File: config.mk
export PLATFORM = asap7
export DESIGN_NAME = acq_bank_writer
export DESIGN_NICKNAME = d
export VERILOG_FILES = /design/src/rtl/acq_bank_writer.sv
export SDC_FILE = /design/constraint.sdc
export NUM_CORES = 1
export LEC_CHECK = 0
export BUFFER_PORTS_ARGS = -buffer_cell BUFx4_ASAP7_75t_R
export CAP_MARGIN = 20
export CORE_AREA = 2.5 2.5 12 12.2
export CORNER = BC
export DETAILED_ROUTE_END_ITERATION = 8
export DIE_AREA = 0 0 14.5 14.7
export GPL_TIMING_DRIVEN = 0
export PLACE_DENSITY = 0.73
export SYNTH_ARGS = -nofsm -noshare
export SYNTH_HDL_FRONTEND = slang
export SYNTH_SLANG_ARGS = --single-unit
File: constraint.sdc
# times in ps, capacitances in fF
create_clock -name clk -period 270 [get_ports clk]
set_clock_uncertainty 20 [all_clocks]
set_input_delay 40.5 -clock clk [delete_from_list [all_inputs] [get_ports clk]]
set_output_delay 40.5 -clock clk [all_outputs]
set_load 2 [all_outputs]
File: src/rtl/acq_bank_writer.sv
// acq_bank_writer: captures acoustic-emission samples into a two-bank sample
// memory, ping-ponging between banks while the event lasts, and hands each
// filled bank / final partial bank to the downstream serial readout FSM.
module acq_bank_writer #(
    parameter int DEPTH   = 200,  // words per bank, must be <= 256
    parameter int DW      = 16,   // sample width
    parameter int HOLDOFF = 4     // cycles spent in HOLD, must be >= 1
) (
    input  logic          clk,
    input  logic          reset,
    input  logic          ae_active,
    input  logic          sample_valid,
    input  logic [DW-1:0] sample_data,
    input  logic          sending_data,
    output logic          we,
    output logic [8:0]    wr_addr,
    output logic [DW-1:0] wr_data,
    output logic          bank,
    output logic          bank0_full,
    output logic          bank1_full,
    output logic          memorization_completed,
    output logic [7:0]    idx_final,
    output logic [7:0]    dropped_cnt
);

    localparam logic [1:0] S_IDLE   = 2'd0;
    localparam logic [1:0] S_WRITE  = 2'd1;
    localparam logic [1:0] S_FINISH = 2'd2;
    localparam logic [1:0] S_HOLD   = 2'd3;

    localparam logic [7:0] LAST_IDX = 8'(DEPTH - 1);
    localparam int         HW        = (HOLDOFF > 1) ? $clog2(HOLDOFF) : 1;
    localparam logic [HW-1:0] HOLD_LAST = HW'(HOLDOFF - 1);

    logic [1:0]    state;
    logic          cur_bank;         // bank the next write goes to
    logic [7:0]    idx;              // index the next write goes to
    logic          wrote_in_bank;    // a word landed in cur_bank since the last toggle
    logic          reject_lock;      // rejected event still active, wait for ae_active low
    logic [HW-1:0] hold_cnt;

    logic start_ok;
    logic reject;
    logic write_fire;
    logic at_last;
    logic finish_partial;

    // An idle block accepts a new event only if readout is free and no rejected
    // event is still in progress; the first sample of the event may arrive with it.
    assign start_ok       = (state == S_IDLE) && ae_active && !sending_data && !reject_lock;
    assign reject         = (state == S_IDLE) && ae_active &&  sending_data && !reject_lock;
    assign write_fire     = sample_valid && (((state == S_WRITE) && ae_active) || start_ok);
    assign at_last        = (idx == LAST_IDX);
    assign finish_partial = (state == S_FINISH) && wrote_in_bank;

    // Control FSM, write pointer, bank ping-pong and rejected-event counter.
    always_ff @(posedge clk or posedge reset) begin
        // NOTE: sequential state uses non-blocking assignments only, so every
        // register here samples the pre-edge values regardless of statement order.
        if (reset) begin
            state         <= S_IDLE;
            cur_bank      <= 1'b0;
            idx           <= 8'd0;
            wrote_in_bank <= 1'b0;
            reject_lock   <= 1'b0;
            hold_cnt      <= '0;
            dropped_cnt   <= 8'd0;
        end else begin
            if (write_fire) begin
                if (at_last) begin
                    idx           <= 8'd0;
                    cur_bank      <= ~cur_bank;
                    wrote_in_bank <= 1'b0;
                end else begin
                    idx           <= idx + 8'd1;
                    wrote_in_bank <= 1'b1;
                end
            end

            case (state)
                S_IDLE: begin
                    if (!ae_active) begin
                        reject_lock <= 1'b0;
                    end
                    if (start_ok) begin
                        state <= S_WRITE;
                    end else if (reject) begin
                        reject_lock <= 1'b1;
                        if (dropped_cnt != 8'hFF) begin
                            dropped_cnt <= dropped_cnt + 8'd1;
                        end
                    end
                end
                S_WRITE: begin
                    if (!ae_active) begin
                        state <= S_FINISH;
                    end
                end
                S_FINISH: begin
                    // The partial bank is handed over, so the next event
                    // starts at the top of the other bank.
                    if (wrote_in_bank) begin
                        idx           <= 8'd0;
                        cur_bank      <= ~cur_bank;
                        wrote_in_bank <= 1'b0;
                    end
                    hold_cnt <= '0;
                    state    <= S_HOLD;
                end
                default: begin
                    if (hold_cnt == HOLD_LAST) begin
                        state <= S_IDLE;
                    end else begin
                        hold_cnt <= hold_cnt + HW'(1);
                    end
                end
            endcase
        end
    end

    // Registered memory port, bank indicator and handover pulses.
    always_ff @(posedge clk or posedge reset) begin
        if (reset) begin
            we                     <= 1'b0;
            wr_addr                <= 9'd0;
            wr_data                <= '0;
            bank                   <= 1'b0;
            bank0_full             <= 1'b0;
            bank1_full             <= 1'b0;
            memorization_completed <= 1'b0;
            idx_final              <= 8'd0;
        end else begin
            we <= write_fire;
            if (write_fire) begin
                wr_addr <= {cur_bank, idx};
                wr_data <= sample_data;
            end
            // bank trails cur_bank by one cycle so it changes together with
            // the full pulse and still names the completed bank at completion.
            bank       <= cur_bank;
            bank0_full <= we && (wr_addr[7:0] == LAST_IDX) && !wr_addr[8];
            bank1_full <= we && (wr_addr[7:0] == LAST_IDX) &&  wr_addr[8];
            memorization_completed <= finish_partial;
            if (finish_partial) begin
                idx_final <= idx - 8'd1;
            end
        end
    end

endmodule

# Yosys cells after proc, flatten, opt, wreduce, memory -nomap -nowiden
# Cells that the tools add are included.
[word_totals]
ff_bits = 61
word_cells = 73
[classes]
bitwise_logic = 3
n_addsub = 4
n_reduce_logical = 21
eq_ne = 9
n_mux = 21
[ops]
columns = ["cell", "count"]
rows = [
  ["8-bit two-way mux", 4],
  ["8-bit by 1-bit adder with 8-bit output, second input constant", 2],
  ["8-bit == test, second input constant", 2],
  ["1-bit logical AND", 11],
  ["1-bit two-way mux", 11],
  ["2-bit two-way mux", 4],
  ["8-bit inequality test, second input constant", 1],
  ["8-bit by 1-bit subtractor with 8-bit output, second input constant", 1],
  ["2-bit inequality test, second input constant", 3],
  ["2-bit one-hot mux with 3 select lines", 1],
  ["2-bit == test, second input constant", 2],
  ["2-bit one-hot mux with 2 select lines", 1],
  ["4-bit AND reduction", 1],
  ["4-bit nonzero test", 1],
  ["1-bit zero test", 3],
  ["1-bit NOT", 3],
  ["3-bit AND reduction", 1],
  ["2-bit by 1-bit adder with 2-bit output, second input constant", 1],
  ["2-bit by 1-bit == test with 1-bit output, second input constant", 1],
  ["2-bit zero test", 1],
  ["2-bit AND reduction", 1],
  ["2-bit OR reduction", 1],
  ["1-bit logical OR", 1],
]

# Logic depth before layout (Yosys ltp)
# Gate-level depths: netlist of the first run.
[logic_depth]
ltp_word = 9
ltp_mapped = 8
mapped_depth_nobuf = 6

# Worst setup path after synthesis of the first run
# No wires, ideal clock.
[synth_path]
path_type = "flip-flop to flip-flop"
from = "reg dropped_cnt[1]"
to = "reg dropped_cnt[2]"
path_stages_with_launch = 6
arrival_ps = 182.3
setup_time_ps = 15.3
path_slack_ps = 52.3
period_less_slack_ps = 217.7
path_cell_list = "DFFASRHQNx1 OR4x2 OR5x1 NAND3x1 OR3x2 XNOR2x1"
[synth_via]
elab_chain_cells = 2
[synth_rtl]
columns = ["item", "line_no", "source"]
rows = [
  ["from (decl)", "23", "output logic [7:0] dropped_cnt"],
  ["from (signal assigned)", "90", "dropped_cnt <= dropped_cnt + 8'd1;"],
  ["parallel branches: the longest is 2 deep, another holds 8-bit by 1-bit adder with 8-bit output", "-", ""],
]
# Several ways; the timed one is not identified.
# A chain may end at the register's enable or synchronous reset.

# Worst setup path after layout of the first run
[layout_path]
from = "reg dropped_cnt[0]"
to = "reg dropped_cnt[2]"
# The elaborated chain is that of the path after synthesis.

==> results of run 1 <==
==> power breakdown <==
| group | internal [uW] | total, uW | switching (uW) |
|---|---|---|---|
| combinational | 451 | 795 | 344 |
| clock | 132 | 255 | 123 |
| sequential | 513 | 585 | 72.7 |
==> worst max path at each step <==
stage,end,cells past startpoint
final,dropped_cnt[2],5
after global routing,dropped_cnt[2],5
after CTS,dropped_cnt[2],5
after detailed placement,dropped_cnt[2],5
after global placement,dropped_cnt[2],5
after floorplan,dropped_cnt[2],5
==> cells in the final DEF, fill, tap and decap left out, types with 2 or more instances in the layout <==
master,n
AND2x2,13
AND3x1,11
AND4x1,2
AO21x1,11
AOI21x1,2
BUFx12,3
BUFx2,24
BUFx3,3
BUFx4,66
DFFASRHQNx1,61
INVx1,60
INVx2,2
INVx3,2
NAND2x1,13
NOR2x1,7
OA21x2,31
OAI21x1,8
OR2x2,3
OR3x1,25
OR3x2,2
OR4x1,4
OR4x2,3
OR5x1,3
TIEHIx1,61
XNOR2x1,2
XNOR2x2,10
==> layer usage <==
| metal | GRT usage [%] | vias up | routed length [um] | share of wire (%) |
|---|---|---|---|---|
| M7 | 0 | - | 0 | 0 |
| M6 | 0 | 0 | 0 | 0 |
| M5 | 2.12 | 0 | 46 | 5.3 |
| M4 | 2.66 | 45 | 97 | 11 |
| M3 | 9.34 | 166 | 390 | 45 |
| M2 | 11.0 | 1631 | 335 | 39 |
| M1 | - | 1166 | - | - |
==> worst min-delay path: cells and delay by family <==
family / cells / cell delay [ps]
AND/OR/NAND/NOR: 1 / 18
AO/OA/AOI/OAI: 1 / 12
buffers and inverters: 1 / 15
==> registers in the layout, indices dropped and copies added (netlist names) <==
signal and flops:
hold_cnt 2, wr_data 16, wrote_in_bank 1, bank 1, dropped_cnt 8, bank0_full 1
cur_bank 1, idx 8, state 2, bank1_full 1, reject_lock 1, idx_final 8
memorization_completed 1, wr_addr 9, we 1
==> metrics by stage <==
stage	utilization, %	area, um^2	hold slack, ps	setup slack, ps	power [uW]
floorplan	-	46.0	15.4	52.3	1140
global placement	61.4	54.8	16.9	44.8	1390
detailed placement	61.7	55.1	17.2	44.3	1400
CTS	63.7	56.9	4.82	41.0	1650
global route	63.7	56.9	3.32	36.3	1700
finish	63.7	56.9	6.56	39.5	1630
==> area by class of cell <==
class / instances / area [um^2]
clock buffer: 14 / 1.50
tap: 70 / 2.04
tie: 61 / 2.67
clock inverter: 2 / 0.146
sequential: 61 / 23.1
buffer: 15 / 1.21
fill: 506 / 32.4
multi-input combinational: 159 / 16.3
inverter: 62 / 2.74
timing repair buffer: 69 / 7.20
==> cells by family after synthesis <==
family	count (synthesis)
and+or+nand+nor	91
buffers and inverters	77
DFF	61
AOI/OAI and AO/OA	56
xor gates and xnor gates	12
other	1
==> timing repair <==
action,in CTS,in global routing
endpoints found under the hold margin,22,0
hold buffers,2,0
gates resized for setup,0,0
endpoints found under the setup margin,0,0
==> results.tsv, run 1 <==
metric	value	unit
status	finished clean	
port bufs	66	
sequential share of the synthesized area	53.3	%
Die Span X	14.5	um
Setup Buffers After CTS	0	
Max transition margin	69.6	%
Die Ht	14.7	um
unrepaired setup endpoints after global routing	false	
CP top delay family	simple AND/OR/NAND/NOR gates	
Worst Path Arrival	241	ps
leakage power	0.0297	uW
Final ANT Viol Nets	0	
CTS tree	done	
CP Capture Type	flop	
GPL Wtd Cong	0.527	
CP Buf/Inv Count	0	
synthesized instance count	298	
total CTS buffers	9	
Sum Neg Setup Slack	0	ps
Final nets	459	
most frequent cells after synthesis	DFFASRHQNx1 (61), INVx1 (61), OA21x2 (31), OR3x1 (25)	
simple-gate share of the synthesized area	19.6	%
Detailed Routing Iterations Pass 1	3	
Final min period	230	ps
xor-xnor portion of the synthesized cell area	4.50	%
reg-to-reg slack, setup	40	ps
H-tree Lvls	3	
vias	3008	
max incr delay on CP	56	ps
initial cell density of the core	48.6	%
Synth top area share	53.3	%
critical path cell sequence	OR4x2, OR5x1, NAND3x1, OR3x2, XNOR2x1	
Worst VDD drop	6.75	mV
dpl hpwl	681	um
adder-cell share of the synthesized area	0	%
largest net degree at the start of global routing	35	
synthesized area per cell	0.146	um^2
reg2reg path depth	5	
main area contributors after synthesis	DFFASRHQNx1 (53%), OA21x2 (7.3%), INVx1 (6.1%), OR3x1 (5.0%), XNOR2x2 (3.7%)	
drt total wl	870	um
PwrDens	28700	nW/um^2
GRT Total Usage	5.10	%
max-slew violations	0	
worst hold-check path type	input pin to flop	
CTS Sinks	61	
Compound-Gate Fraction of Synth Area	13.4	%
critical path type	flop to flop	
Seq cells post-synth	61	
die area	213	um^2
# rows	35	
startpoint types	flop	
Cell variety after synth	33	
Finished Layout Cells	513	
Synth Warn #	1	
Skew-Pair Late Insertion Delay	45	ps
share of layout cells above drive strength 1	37.9	%
Reg-to-Reg End	dropped_cnt[2]	
first-pass GRT wire length	1400	um
Inst Count DP	495	
fmax	4.34	GHz
required time of the worst setup path	281	ps
Syn Std Cell Area	43.4	um^2
n_diodes	0	
pin slew with the least headroom to its limit	97.2	ps
Hold Vio Cnt, Final	0	
Setup violations, final	0	
initial DRC count	100	
reg2reg start	dropped_cnt[0]	
largest family of logic cells by synthesized area	simple AND/OR/NAND/NOR gates	
clock transition at the registers of the reported paths	23	ps
I/O pins	67	
asr flop ratio synth	100	%
CORE AREA	89.3	um^2
gr ovfl total	0	
Area Overhead vs Synth	31.2	%
worst hold start	sample_data[8]	
crit share post-route	85.4	%
CTS Buffer Depth	2	
clock root buffer	BUFx2	
Hold Crit Depth	3	
vias in the first global route	2796	
crit-path max FO	5	
WL per Instance	1.70	um
drt drc	0	
area leader, netlist	DFFASRHQNx1	
Critical Path Start	dropped_cnt[0]	
CP max-delay cell	DFFASRHQNx1	
drt via density	5.86	
Synth Flop Type	DFFASRHQNx1	
WHS Endpoint	wr_data[8]	
Max Cap Viol	0	
Note: power is estimated with default switching activity, not from simulation.
==> run 2: changes to the inputs <==
==> constraint.sdc (replaced) <==
# times in ps, capacitances in fF
create_clock -name clk -period 295 [get_ports clk]
set_clock_uncertainty 20 [all_clocks]
set_input_delay 44.25 -clock clk [delete_from_list [all_inputs] [get_ports clk]]
set_output_delay 44.25 -clock clk [all_outputs]
set_load 2 [all_outputs]
==> results.tsv, run 2 (synthesized netlist as in run 1, its figures left out) <==
metric	value	unit
vias	3010	
WL M3	392	um
CP Buf/Inv Count	0	
clock transition at the registers of the reported paths	22	ps
CP Capture Type	flop	
Detail Route M4 WL	97	um
drt drc	0	
CTS tree	done	
gr ovfl total	0	
dpl hpwl	681	um
Post-CTS Hold Fix Bufs	0	
CTS Buffer Depth	2	
drt total wl	870	um
vias in the first global route	2785	
GRT Total Usage	5.08	%
Largest regs	wr_data (16), wr_addr (9)	
Area Overhead vs Synth	31.0	%
Worst Path Arrival	241	ps
Final nets	458	
required time of the worst setup path	306	ps
worst hold-check path type	input pin to flop	
critical path type	flop to flop	
drt via density	5.88	
Most flops, register	wr_data	
# rows	35	
Worst VDD drop	6.18	mV
largest net degree at the start of global routing	35	
unrepaired setup endpoints after global routing	false	
Inst Count DP	495	
Skew-Pair Late Insertion Delay	45	ps
Setup Buffers After CTS	0	
n_diodes	0	
total CTS buffers	9	
GPL Wtd Cong	0.527	
fmax	4.34	GHz
CTS Sinks	61	
leakage power	0.0296	uW
Resized cells post-CTS	0	
WL per Instance	1.70	um
most common cell after layout, fill and taps aside	BUFx4	
critical path cell sequence	OR4x2, OR5x1, NAND3x1, OR3x2, XNOR2x1	
crit-path max FO	5	
CP max-delay cell	DFFASRHQNx1	
Detailed Routing Iterations Pass 1	3	
pin slew with the least headroom to its limit	98.9	ps
CP top delay family	simple AND/OR/NAND/NOR gates	
port bufs	66	
Die Ht	14.7	um
Setup violations, final	0	
startpoint types	flop	
max-slew violations	0	
initial cell density of the core	48.6	%
Die Span X	14.5	um
max incr delay on CP	56	ps
die area	213	um^2
crit share post-route	78.1	%
Final min period	230	ps
Final ANT Viol Nets	0	
status	finished clean	
H-tree Lvls	3	
CORE AREA	89.3	um^2
Sum Neg Setup Slack	0	ps
PwrDens	26300	nW/um^2
first-pass GRT wire length	1400	um
clock root buffer	BUFx2	
Max transition margin	69.1	%
commonest cells after routing, fill and taps aside	BUFx4 (66), DFFASRHQNx1 (61), TIEHIx1 (61)	
M2 wire length	335	um
initial DRC count	77	
I/O pins	67	
Hold Vio Cnt, Final	0	
Max Cap Viol	0	
share of layout cells above drive strength 1	37.8	%
max reg flops	16	
Finished Layout Cells	512	
PnR Total Power	1500	uW
-- run 2: routing by layer --
metal	vias to the layer above	global-route usage [%]	share of wire, %
M3	172	9.28	45
M2	1627	11.0	39
M4	47	2.60	11
M1	1164	-	-
M6	0	0	0
M5	0	2.14	5.2
M7	-	0	0
-- run 2: cell type report --
class | instances | area, um^2
Buffer | 15 | 1.21
Clock buffer | 14 | 1.50
Clock inverter | 2 | 0.146
Fill cell | 506 | 32.5
Inverter | 62 | 2.74
Multi-Input combinational cell | 159 | 16.3
Sequential cell | 61 | 23.1
Tap cell | 70 | 2.04
Tie cell | 61 | 2.67
Timing Repair Buffer | 68 | 7.13
-- run 2: worst paths after layout --
kind / from / end / slack, ps / cells past startpoint
worst max-delay path: dropped_cnt[0] / dropped_cnt[2] / 65 / 5
worst min-delay path: ae_active / state[1] / 4 / 3
worst max register to register: dropped_cnt[0] / dropped_cnt[2] / 65 / 5
worst min register to register: cur_bank / bank / 14 / 1
max in group asynchronous: reset / wr_data[5] / 180 / 4
min in group asynchronous: reset / wr_data[9] / 13 / 3
-- run 2: report_power, final --
| part | internal (uW) | switching, uW | total, uW |
|---|---|---|---|
| Sequential | 469 | 66.6 | 536 |
| Combinational | 412 | 315 | 727 |
| Clock | 121 | 112 | 232 |
| Total | 1000 | 493 | 1500 |
-- run 2: stage by stage --
step	instance area (um^2)	hold slack, ps	utilization (%)	worst slack [ps]
floorplan	46.0	15.4	-	77.3
global placement	54.8	16.9	61.4	69.8
finish	56.8	4.44	63.7	64.7
detailed placement	55.1	17.2	61.7	69.3
CTS	56.8	0.931	63.6	66.0
global route	56.8	2.06	63.7	61.3
-- run 2: worst reg2reg max path, stage delays in order (launching register included) --
cell and delay [ps]:
DFFASRHQNx1 56, OR4x2 42, OR5x1 37, NAND3x1 23, OR3x2 23, XNOR2x1 16
==> run 3: changes to the inputs <==
==> constraint.sdc (replaced) <==
# times in ps, capacitances in fF
create_clock -name clk -period 225 [get_ports clk]
set_clock_uncertainty 20 [all_clocks]
set_input_delay 33.75 -clock clk [delete_from_list [all_inputs] [get_ports clk]]
set_output_delay 33.75 -clock clk [all_outputs]
set_load 2 [all_outputs]
==> results.tsv, run 3 (synthesized netlist as in run 1, its figures left out) <==
metric	value	unit
Max transition margin	69.1	%
Area Overhead vs Synth	34.4	%
max incr delay on CP	61	ps
total CTS buffers	9	
crit-path max FO	7	
PwrDens	33900	nW/um^2
vias	3068	
Final nets	477	
Detailed Routing Iterations Pass 1	3	
Die Span X	14.5	um
Comb pwr share	49.5	%
fin util	65.3	%
n_diodes	0	
clock transition at the registers of the reported paths	22	ps
CORE AREA	89.3	um^2
share of layout cells above drive strength 1	40.6	%
status	finished clean	
commonest cells after routing, fill and taps aside	BUFx4 (66), DFFASRHQNx1 (61), TIEHIx1 (61)	
Setup violations, final	0	
CTS tree	done	
reg2reg start	idx[0]	
port bufs	66	
gr ovfl total	0	
max reg flops	16	
Max Cap Viol	0	
startpoint types	flop	
fmax	4.51	GHz
CTS Sinks	61	
drt total wl	885	um
Final min period	222	ps
# rows	35	
CP top delay family	simple AND/OR/NAND/NOR gates	
crit share post-route	98.5	%
die area	213	um^2
Flop pwr share	35.1	%
max-slew violations	0	
CP max-delay cell	DFFASRHQNx1	
required time of the worst setup path	236	ps
Switching Fraction	33.0	%
first-pass GRT wire length	1420	um
P_sw	652	uW
Internal	1330	uW
initial cell density of the core	48.6	%
vias in the first global route	2855	
Finished Layout Cells	531	
Inst Count DP	495	
Skew-Pair Late Insertion Delay	45	ps
H-tree Lvls	3	
CP Buf/Inv Count	0	
critical path cell sequence	OR3x2, OR5x1, OR3x1, NAND2x1, AND3x1	
unrepaired setup endpoints after global routing	false	
drt drc	0	
Worst VDD drop	8.69	mV
Sum Neg Setup Slack	0	ps
hold_ws	2.89	ps
pin slew with the least headroom to its limit	98.8	ps
Largest regs	wr_data (16), wr_addr (9)	
WL per Instance	1.67	um
CTS Buffer Depth	2	
I/O pins	67	
PnR Total Power	1980	uW
dpl hpwl	681	um
largest net degree at the start of global routing	35	
clock power share	15.4	%
Worst Path Arrival	232	ps
CP Capture Type	flop	
initial DRC count	77	
worst hold-check path type	input pin to async pin	
Critical Path Start	idx[0]	
GPL Wtd Cong	0.527	
GRT Total Usage	5.15	%
Most flops, register	wr_data	
Final ANT Viol Nets	0	
drt via density	5.78	
most common cell after layout, fill and taps aside	BUFx4	
leakage power	0.0306	uW
critical path type	flop to flop	
clock root buffer	BUFx2	
Die Ht	14.7	um
Hold Vio Cnt, Final	0	
## run 3: cell count changes in the layout (fill, tap and decap cells not counted)
cell | previous run | this run
NAND2x1 | 13 | 12
BUFx2 | 23 | 40
BUFx3 | 3 | 5
NAND2x2 | 0 | 1
## run 3: worst reg2reg max path, stage delays in order (launching register included)
cell and delay, ps:
DFFASRHQNx1 61, OR3x2 38, OR5x1 34, OR3x1 27, NAND2x1 10, AND3x1 19
## run 3: power by group through the flow
stage          combinational (uW)  sequential, uW  clock, uW
3_3_place_gp                  956             716          0
2_1_floorplan                 662             707          0
6_report                      979             695        305
4_1_cts                       991             696        309
3_5_place_dp                  964             716          0
5_1_grt                      1030             704        322
## run 3: area by class of cell
type | instances | area (um^2)
Fill cell | 483 | 31.0
Sequential cell | 61 | 23.1
Multi-Input combinational cell | 159 | 16.3
Timing Repair Buffer | 87 | 8.54
Inverter | 62 | 2.74
Tie cell | 61 | 2.67
Tap cell | 70 | 2.04
Clock buffer | 14 | 1.50
Buffer | 15 | 1.21
Clock inverter | 2 | 0.146
## run 3: per-stage QoR
| step | setup WS, ps | area (um^2) |
|---|---|---|
| finish | 3.30 | 58.3 |
| global route | 0.532 | 58.3 |
| CTS | 4.17 | 58.0 |
| detailed placement | -0.731 | 55.1 |
| global placement | -0.159 | 54.8 |
| floorplan | 7.34 | 46.0 |
## run 3: final timing paths
kind | endpoint | slack, ps | cells past startpoint
min reg2reg | bank | 14 | 1
min in group clk | state[1] | 5 | 4
max in group asynchronous | wr_data[5] | 121 | 4
min | wr_data[9] | 3 | 3
max reg2reg | idx[7] | 3 | 5
max | idx[7] | 3 | 5
## run 3: repair_timing
action,CTS,global route
resized for setup,0,1
setup endpoints to repair,3,5
hold buffers,15,3
hold endpoints to repair,43,3
setup buffers,2,0
## run 3: per-layer routing
metal  part of all wire, %  vias to the layer above  GRT usage, %  wire length, um
M1                       -                     1202             -                -
M2                      38                     1652          11.1              336
M4                      11                       44          2.68               99
M3                      46                      170          9.61              404
M5                     5.0                        0          1.98               44
M7                       0                        -             0                0
M6                       0                        0             0                0
